**config.mk**
```make
export PLATFORM = ihp-sg13g2
export DESIGN_NAME = sha256_digest_padder
export DESIGN_NICKNAME = d
export VERILOG_FILES = /design/src/rtl/sha256_pkg.sv /design/src/rtl/sha256_digest_padder.sv
export SDC_FILE = /design/constraint.sdc
export NUM_CORES = 1
export LEC_CHECK = 0
export BUFFER_PORTS_ARGS = -buffer_cell sg13g2_buf_4
export CAP_MARGIN = 20
export CORE_MARGIN = 22
export CORE_UTILIZATION = 54
export DETAILED_ROUTE_END_ITERATION = 7
export PLACE_DENSITY_LB_ADDON = 0.1
export REMOVE_ABC_BUFFERS = 1
export SETUP_SLACK_MARGIN = 0.5
export SLEW_MARGIN = 20
export SYNTH_ARGS = -nofsm -noshare
export SYNTH_HDL_FRONTEND = slang
export SYNTH_SLANG_ARGS = --single-unit
```
**constraint.sdc**
```tcl
create_clock -name CLK -period 13.4 [get_ports CLK]
set_clock_uncertainty 0.05 [all_clocks]
set_input_delay 4.02 -clock CLK [delete_from_list [all_inputs] [get_ports CLK]]
set_output_delay 4.02 -clock CLK [all_outputs]
set_load 0.05 [all_outputs]
```
**src/rtl/sha256_pkg.sv**
```systemverilog
// Shared constants and state encoding for the double-SHA256 datapath.
// Also holds a helper that picks one 32-bit word out of a 256-bit digest.
package sha256_pkg;

  localparam logic [31:0] SHA256_PAD_WORD     = 32'h8000_0000;
  localparam int unsigned SHA256_BLOCK_WORDS  = 16;
  localparam int unsigned SHA256_DIGEST_WORDS = 8;

  typedef enum logic [1:0] {
    IDLE = 2'd0,
    SEND = 2'd1,
    DONE = 2'd2
  } pad_state_e;

  // Word 0 is the most significant 32 bits of the digest (H0).
  function automatic logic [31:0] digest_word(input logic [255:0] blk, input logic [2:0] i);
    logic [255:0] shifted;
    shifted = blk << {i, 5'b0};
    return shifted[255:224];
  endfunction

endpackage

```
**src/rtl/sha256_digest_padder.sv**
```systemverilog
// Streams a captured 256-bit first-pass digest as the padded 16-word message block
// for the second SHA256 pass, under a valid/ready handshake.
module sha256_digest_padder
  import sha256_pkg::*;
#(
  parameter int unsigned LEN_BITS = 256
) (
  input  logic         CLK,
  input  logic         RST,
  input  logic         start,
  input  logic [255:0] block_in,
  output logic         busy,
  output logic         word_valid,
  input  logic         word_ready,
  output logic [31:0]  word_out,
  output logic [3:0]   word_idx,
  output logic         last,
  output logic         done
);

  localparam logic [31:0] LenWord  = 32'(LEN_BITS);
  localparam logic [3:0]  LastIdx  = 4'(SHA256_BLOCK_WORDS - 1);
  localparam logic [3:0]  PadIdx   = 4'(SHA256_DIGEST_WORDS);

  pad_state_e   state_q;
  logic [255:0] capture_q;
  logic [3:0]   idx_q;
  logic [31:0]  word_sel;

  always_ff @(posedge CLK or posedge RST) begin
    if (RST) begin
      state_q   <= IDLE;
      capture_q <= '0;
      idx_q     <= '0;
    end else begin
      case (state_q)
        IDLE: begin
          // Snapshot the digest so upstream memory is free to be rewritten.
          if (start) begin
            capture_q <= block_in;
            idx_q     <= '0;
            state_q   <= SEND;
          end
        end
        SEND: begin
          if (word_ready) begin
            idx_q <= idx_q + 4'd1;
            if (idx_q == LastIdx) state_q <= DONE;
          end
        end
        DONE:    state_q <= IDLE;
        default: state_q <= IDLE;
      endcase
    end
  end

  always_comb begin
    word_sel = '0;
    if (idx_q < PadIdx) begin
      word_sel = digest_word(capture_q, idx_q[2:0]);
    end else if (idx_q == PadIdx) begin
      word_sel = SHA256_PAD_WORD;
    end else if (idx_q == LastIdx) begin
      word_sel = LenWord;
    end
  end

  assign busy       = (state_q != IDLE);
  assign word_valid = (state_q == SEND);
  assign done       = (state_q == DONE);
  assign last       = word_valid && (idx_q == LastIdx);
  assign word_idx   = idx_q;
  assign word_out   = word_valid ? word_sel : 32'h0;

endmodule
```
==> qor.csv, run 1 <==
metric,value,unit
status,completed,
syn_area,22800,sq um
end_kind,primary output,
start_util,0.544,
nWellTaps,0,
syn_inst,780,
intPower,2.71,mW
io_pins,300,
drv_fanout,0,
critPathKind,flip-flop to primary output,
drt_iter0_drc,305,
ctsHoldBuffers,0,
cap_violations,0,
synth_comb_area_leader,multiplexers,
synth.distinct_cells,24,
clkSinkCount,262,
drive_gt1_frac,0.298,
antenna_found_initial,0,
multi_input_area,8180,sq um
crit_path_start_kind,flip-flop,
crit_required,9330,ps
dp_hpwl,36400,um
holdCritPathClass,flip-flop to flip-flop,
routed_wl,44400,um
combPwrFrac,0.318,
synthMuxAreaShare,0.314,
rrSetupSlack,11070,ps
synth_xor_area_frac,0,
yosys_warnings,1,
vdd_drop_max,0.00175,V
grt_pass1_vias,8636,
cts_tree,done,
synth_area_leaders,"dfrbpq_1, mux2_1, mux4_1",
ys_seq_area_frac,0.564,
synth_compound_area_frac,0.0151,
overflow,0,
rsz0062_at_grt,false,
final-setup-viol-count,0,
clk_pin_slew_worst_paths,30,ps
grt_max_degree,9,
coreArea,41800,sq um
syn_avg_cell_area,29.2,sq um
dr_wl_metal4,245,um
dieHeight,249,um
sw_frac_of_total,0.242,
finalHoldViolCount,0,
port_buffers,299,
area_delta_synth_final,24.3,%
post-route-util,0.676,
regArea,12800,sq um
post-cts-setup-buffers,0,
clk_latency,300,ps
powerDensity,126,nW/um^2
dr.pass1.iters,4,
grt_first_pass_wirelength,66100,um
p_leak,1110,nW
antenna_cells,0,
htreeDepth,3,
synth_top_area_frac,0.564,
netSwitchingPower,866,uW
die_w,249,um
globalRouteTotalUtil,0.0940,
clockBufferDepth,3,
wl_metal2,22500,um
setup_tns,0,ps
critPathMaxFanout,7,
p_seq_frac,0.483,
dieArea,62100,sq um
fmax,0.162,GHz
wl_per_cell,37.4,um
clockRootBuffer,buf_8,
drc,0,
synthFlopType,dfrbpq_1,
via_per_inst,6.17,
final_nets,1442,
ys_ff_latch,262,
gp_congestion,0.587,
std_cell_rows,54,
slew_violations,0,
nFillCells,1782,
worst_pin_slew,361,ps
ant_nets,0,
timing.final.crit_share,0.459,
yosys.area_share.simple,0.0298,
pwr-share-clk,0.199,
metal3_length,21600,um
arrival,2090,ps
fin_crit,6160,ps
slew_headroom,0.856,
yosys.area.top_type,dfrbpq_1,
ctsResizeCount,0,
num_vias,7335,
cts_inserted_buffers,42,
-- worst max-delay path, cell delays in order (launching register included) --
cell	delay (ps)
dfrbpq_1	220
buf_1	230
buf_1	230
buf_1	270
buf_1	290
mux4_1	230
nand2_1	60
a21oi_1	90
buf_4	160
-- final timing paths --
check / to / depth (start not counted) / start
worst max register to register: capture_q[21] / 10 / state_q[0]
worst min register to register: capture_q[169] / 1 / capture_q[169]
worst min-delay path: capture_q[169] / 1 / capture_q[169]
max in group asynchronous: capture_q[156] / 9 / RST
min in group asynchronous: capture_q[170] / 2 / RST
worst max-delay path: word_out[15] / 8 / word_idx[2]
-- layout make-up --
| cell class | instances | share of cell area |
|---|---|---|
| multi-input cells | 449 | 0.289 |
| flip-flops and latches | 262 | 0.454 |
| inverters | 10 | 0.00192 |
| repair buffers | 417 | 0.184 |
| clock inverters | 1 | 0.000256 |
| clock buffers | 49 | 0.0716 |
-- power groups by stage --
stage                     sequential [mW]  clock (mW)  combinational [mW]
after detailed placement             1.74           0                1.15
after global routing                 1.76       0.745                1.22
after CTS                            1.73       0.717                1.15
after floorplan                      1.77           0               0.986
after global placement               1.74           0                1.14
final                                1.73       0.712                1.14
-- through the flow --
step / setup WS [ps] / cell area (sq um) / hold WS (ps) / std cells / total power [mW]
final: 7240 / 28300 / 263 / 1188 / 3.58
after global routing: 7050 / 28300 / 271 / 1188 / 3.73
after CTS: 7170 / 28300 / 267 / 1188 / 3.60
after detailed placement: 7430 / 26300 / 259 / 1138 / 2.89
after global placement: 7510 / 26300 / 258 / 1138 / 2.88
after floorplan: 4700 / 21100 / 248 / 721 / 2.75
-- cell families (layout without fill, tap and decap cells) --
kind of cell | after synthesis | in the layout
muxes | 325 | 325
DFF | 262 | 262
and+or+nand+nor | 87 | 87
buffers and inverters | 69 | 477
AOI/OAI and AO/OA | 37 | 37
-- Yosys cell counts, types with 4 or more instances --
cell / n
a21oi_1: 31
a22oi_1: 4
buf_1: 6
buf_16: 29
buf_2: 13
buf_4: 5
buf_8: 6
dfrbpq_1: 262
inv_1: 10
mux2_1: 262
mux4_1: 63
nand2_1: 63
nor2_1: 9
-- sequential cells by signal, indices dropped and copies added, names as in the netlist --
register   count
capture_q    256
state_q        2
word_idx       4
-- per-layer routing --
metal   up-vias  track usage  share of wire
Metal3       35        0.162           0.49
Metal4        0            0         0.0055
Metal5        -            0              0
Metal2     3351        0.219           0.51
Metal1     3949            -              -
-- placed cells by master, fill, tap and decap left out --
master    synthesis  layout
buf_1             6     118
dfrbpq_1        262     262
inv_1            10      10
buf_4             5     299
nand2_1          63      63
nor2_1            9       9
buf_16           29      40
nor2b_2           1       1
nand3_1           3       3
nor2_2            1       1
nor4_1            1       1
o21ai_1           2       2
nand2_2           1       1
a21oi_1          31      31
mux4_1           63      63
nor3_1            3       3
nor3_2            1       1
a22oi_1           4       4
or2_1             2       2
mux2_1          262     262
buf_8             6       9
nand4_1           1       1
inv_2             0       1
or2_2             1       1
Note: power is estimated with default switching activity, not from simulation.
==> run 2: changes to the inputs <==
Settings changed: CORE_UTILIZATION 54 to 50.
Clock period 13.4 ns to 5.6 ns, I/O delays scaled along.
==> run 2 against run 1 <==
  * Hold slack is essentially flat
  * Clock-buffer cell count is the same
  * Utilization down 4.9 points
  * Sequential cell count unchanged
  * Register-to-register slack worse by 7500 ps
  * Largest power group unchanged
==> qor.csv, run 2 (same netlist as run 1, synthesis figures left out) <==
metric,value,unit
slew_headroom,0.851,
clockRootBuffer,buf_8,
critPathMaxFanout,8,
placed_cell_area,26300,sq um
p_leak,1320,nW
critPathKind,flip-flop to primary output,
drc,0,
final_nets,1444,
num_vias,7470,
slew_violations,0,
largest_reg_flops,256,
via_per_inst,6.28,
finish.instance_area,28300,sq um
cts_inserted_buffers,42,
dr.pass1.iters,4,
drt_iter0_drc,260,
port_buffers,299,
power.total,8.60,mW
dr_wl_metal4,375,um
timing.final.crit_share,0.675,
gp_congestion,0.584,
area_delta_synth_final,24.4,%
rsz0062_at_grt,false,
dieHeight,257,um
wl_metal2,24000,um
routed_wl,46300,um
vdd_drop_max,0.00603,V
crit_required,3870,ps
drive_gt1_frac,0.297,
path_cells,buf_1 > buf_1 > buf_1 > mux4_1 > nand2_1 > a21oi_1 > buf_4,
crit_path_start_kind,flip-flop,
grt_pass1_vias,8812,
status,completed,
slowest_delay,330,ps
ctsResizeCount,0,
fin_crit,3780,ps
finalHoldViolCount,0,
end_kind,primary output,
wl_per_cell,38.9,um
top_layer_used,Metal4,
holdCritPathClass,flip-flop to flip-flop,
nFillCells,2037,
clk_pin_slew_worst_paths,30,ps
dp_cells,1140,
slowest_stage,buf_1,
post-cts-setup-buffers,0,
clk_latency,300,ps
std_cell_rows,56,
final_common_cell,buf_4,
worst_pin_slew,373,ps
dp_hpwl,37000,um
htreeDepth,3,
grt_first_pass_wirelength,67900,um
cap_violations,0,
ctsHoldBuffers,0,
post-route-util,0.628,
die_w,257,um
globalRouteTotalUtil,0.0916,
drv_fanout,0,
clkSinkCount,262,
final-setup-viol-count,0,
arrival,2050,ps
top_register,capture_q,
powerDensity,304,nW/um^2
dieArea,66200,sq um
fmax,0.265,GHz
setup_tns,0,ps
cts_tree,done,
io_pins,300,
worst_slack,1820,ps
coreArea,45100,sq um
post-place-ws,2120,ps
nWellTaps,0,
grt_max_degree,9,
final_cell_mix,"buf_4, mux2_1, dfrbpq_1",
clockBufferDepth,3,
start_util,0.504,
fin_cells,1190,
fin_hold_ws,264,ps
antenna_found_initial,0,
overflow,0,
cp_common_cell,buf_1,
ant_nets,0,
antenna_cells,0,
metal3_length,21900,um
==> run 2: power by group <==
part           switching (mW)  internal (mW)
Sequential              0.320           3.81
Combinational            1.22           1.53
Clock                   0.564           1.15
Total                    2.11           6.49
==> run 2: critical path: cells and delay by family (launching register included) <==
kind / cells / cell delay (ps)
DFF: 1 / 250
AOI/OAI and AO/OA: 1 / 110
buffers and inverters: 4 / 1080
and+or+nand+nor: 1 / 60
muxes: 1 / 230
==> run 2: worst paths after layout <==
kind | from | endpoint | slack [ps] | cells after the start
worst max-delay path | word_idx[2] | word_out[25] | 1820 | 7
worst min-delay path | capture_q[88] | capture_q[88] | 260 | 1
worst max register to register | state_q[0] | capture_q[76] | 3560 | 9
worst min register to register | capture_q[88] | capture_q[88] | 260 | 1
max in group asynchronous | RST | capture_q[17] | 2620 | 7
min in group asynchronous | RST | capture_q[147] | 1580 | 2
==> run 2: cell type report <==
type / count / area, sq um / area share
Clock buffer: 49 / 2030 / 0.0716
Multi-Input combinational cell: 449 / 8180 / 0.289
Timing Repair Buffer: 419 / 5210 / 0.184
Sequential cell: 262 / 12800 / 0.453
Clock inverter: 1 / 7.26 / 0.000256
Inverter: 10 / 54.4 / 0.00192
==> run 2: per-layer routing <==
layer,vias up,track usage
Metal5,-,0
Metal4,0,0
Metal3,39,0.156
Metal2,3477,0.216
Metal1,3954,-
==> run 3: changes to the inputs <==
Settings changed: ABC_AREA set to 1.
Clock period 5.6 ns to 3.04 ns, I/O delays scaled along.
==> run 3 against run 2 <==
  * Sequential power rose by 77%
  * Global-route usage is 1.1 points higher
  * Non-clock buffer count rose by 87
  * Hold slack lost 26 ps
  * Worst setup slack got worse by 1200 ps
  * Via count increased by 41%
  * Highest routed layer unchanged
  * Sequential share of layout area down 2.6 points
  * Area after synthesis is 1.8% higher
  * Final area increased by 6.1%
  * Clock-buffer cell count is the same
  * Critical path type unchanged
  * Synthesized cell count rose by 73%
  * Combinational power is 85% higher
==> qor.csv, run 3 <==
metric,value,unit
critPathMaxFanout,8,
crit_required,2080,ps
area_delta_synth_final,29.7,%
ys_seq_area_frac,0.554,
clk_latency,300,ps
htreeDepth,3,
synth.distinct_cells,23,
slew_violations,0,
p_leak,1220,nW
finish.instance_area,30000,sq um
clk_pin_slew_worst_paths,30,ps
end_kind,primary output,
sw_frac_of_total,0.287,
dp_hpwl,43200,um
cts_inserted_buffers,42,
yosys_warnings,1,
combPwrFrac,0.327,
clkSinkCount,262,
fin_hold_ws,237,ps
ys_ff_latch,262,
timing.final.crit_share,0.798,
startpoint,word_idx[0],
critPathKind,flip-flop to primary output,
netSwitchingPower,4.46,mW
coreArea,45500,sq um
yosys.area.top_type,dfrbpq_1,
pwr-share-clk,0.204,
final_nets,2065,
slew_headroom,0.822,
placed_cell_area,27700,sq um
crit_path_start_kind,flip-flop,
dr_wl_metal4,1000,um
antenna_cells,0,
dieArea,67200,sq um
fmax,0.412,GHz
port_buffers,299,
vdd_drop_max,0.0260,V
wl_metal2,28300,um
dr.pass1.iters,4,
io_pins,300,
timing.rr.start,state_q[1],
final_common_cell,buf_4,
synth_common_cells,"a21oi_1, dfrbpq_1, nor2_1",
ant_nets,0,
via_per_inst,5.82,
clockRootBuffer,buf_8,
syn_inst,1349,
cap_violations,0,
powerDensity,517,nW/um^2
drv_fanout,0,
post-route-util,0.660,
cts_tree,done,
globalRouteTotalUtil,0.103,
drt_iter0_drc,478,
rsz0062_at_grt,true,
overflow,0,
synth_area_leaders,"dfrbpq_1, a21oi_1, mux2_1",
worst_pin_slew,446,ps
intPower,11.1,mW
p_seq_frac,0.469,
use_metal3,0.166,
antenna_found_initial,0,
status,completed,
grt_pass1_vias,11200,
std_cell_rows,56,
grt_max_degree,9,
arrival,1460,ps
drc,0,
top_register,capture_q,
wl_per_cell,29.4,um
die_w,259,um
final_cell_mix,"buf_4, dfrbpq_1, a21oi_1",
synthFlopType,dfrbpq_1,
clockBufferDepth,3,
dieHeight,259,um
metal3_length,23900,um
syn_avg_cell_area,17.2,sq um
hp-start,capture_q[166],
setup_tns,0,ps
syn_area,23200,sq um
grt_util_metal4,0.000513,
grt_use_metal2,0.255,
fin_crit,2430,ps
routed_wl,53300,um
start_util,0.509,
grt_first_pass_wirelength,80700,um
synth_top_area_frac,0.554,
final-setup-viol-count,0,
num_vias,10500,
gp_congestion,0.564,
holdCritPathClass,flip-flop to flip-flop,
drive_gt1_frac,0.241,
nWellTaps,0,
largest_reg_flops,256,
finalHoldViolCount,0,
top_usage_layer,Metal2,
-- run 3: cell types whose count changed after synthesis, moves of 13 or more --
cell	before	now
a21oi_1	31	262
nor2_1	9	177
mux2_1	262	109
inv_1	10	153
o21ai_1	2	122
mux4_1	63	0
nand2_1	63	118
buf_16	29	0
buf_2	13	39
buf_4	5	26
buf_8	6	23
a22oi_1	4	17
-- run 3: critical path: stages, from the launching register on --
cell	delay (ps)
dfrbpq_1	210
inv_4	70
nor2_2	100
buf_2	150
buf_1	220
o21ai_1	80
a21oi_1	70
nor2_1	50
a21oi_2	80
buf_4	140
-- run 3: final timing paths --
path / endpoint / slack, ps / cells after the start
max: word_out[0] / 610 / 9
min: capture_q[166] / 240 / 2
max reg2reg: capture_q[146] / 1430 / 7
min reg2reg: capture_q[166] / 240 / 2
max in group asynchronous: capture_q[117] / 1340 / 5
min in group asynchronous: capture_q[222] / 1030 / 3
-- run 3: cells by family (layout without fill, tap and decap cells) --
family,after synthesis,count (layout),synth area share
multiplexers,109,109,0.0854
flip-flops,262,262,0.554
AND/OR/NAND/NOR,317,317,0.102
AO/OA/AOI/OAI,408,408,0.163
buffers and inverters,253,715,0.0952
-- run 3: power by group through the flow --
stage          Clock (mW)  Combinational [mW]  Sequential [mW]
5_1_grt              3.30                5.58             7.40
3_5_place_dp            0                4.85             7.33
6_report             3.16                5.09             7.29
3_3_place_gp            0                4.77             7.30
2_1_floorplan           0                3.90             7.42
4_1_cts              3.18                4.94             7.30
-- run 3: what timing repair did --
item	in CTS	in global routing
pin swaps	2	1
setup buffers	4	1
hold buffers	0	0
setup endpoints to repair	28	30
gates resized for setup	23	44
-- run 3: layout make-up --
cell class / instances / area, sq um
clock buffers: 49 / 2030
clock inverters: 1 / 7.26
fillers: 2233 / 15500
inverters: 159 / 887
multi-input cells: 834 / 8140
flip-flops and latches: 262 / 12800
repair buffers: 506 / 6140
-- run 3: through the flow --
stage / setup slack, ps / total power [mW] / instances
2_1_floorplan: -4600 / 11.3 / 1255
3_3_place_gp: 687 / 12.1 / 1756
3_5_place_dp: 658 / 12.2 / 1756
4_1_cts: 475 / 15.4 / 1810
5_1_grt: 475 / 16.3 / 1811
6_report: 614 / 15.5 / 1811
-- run 3: metal layers --
metal / vias to the layer above / share of wire
Metal5: - / 0
Metal4: 0 / 0.019
Metal3: 146 / 0.45
Metal2: 4827 / 0.53
Metal1: 5571 / -
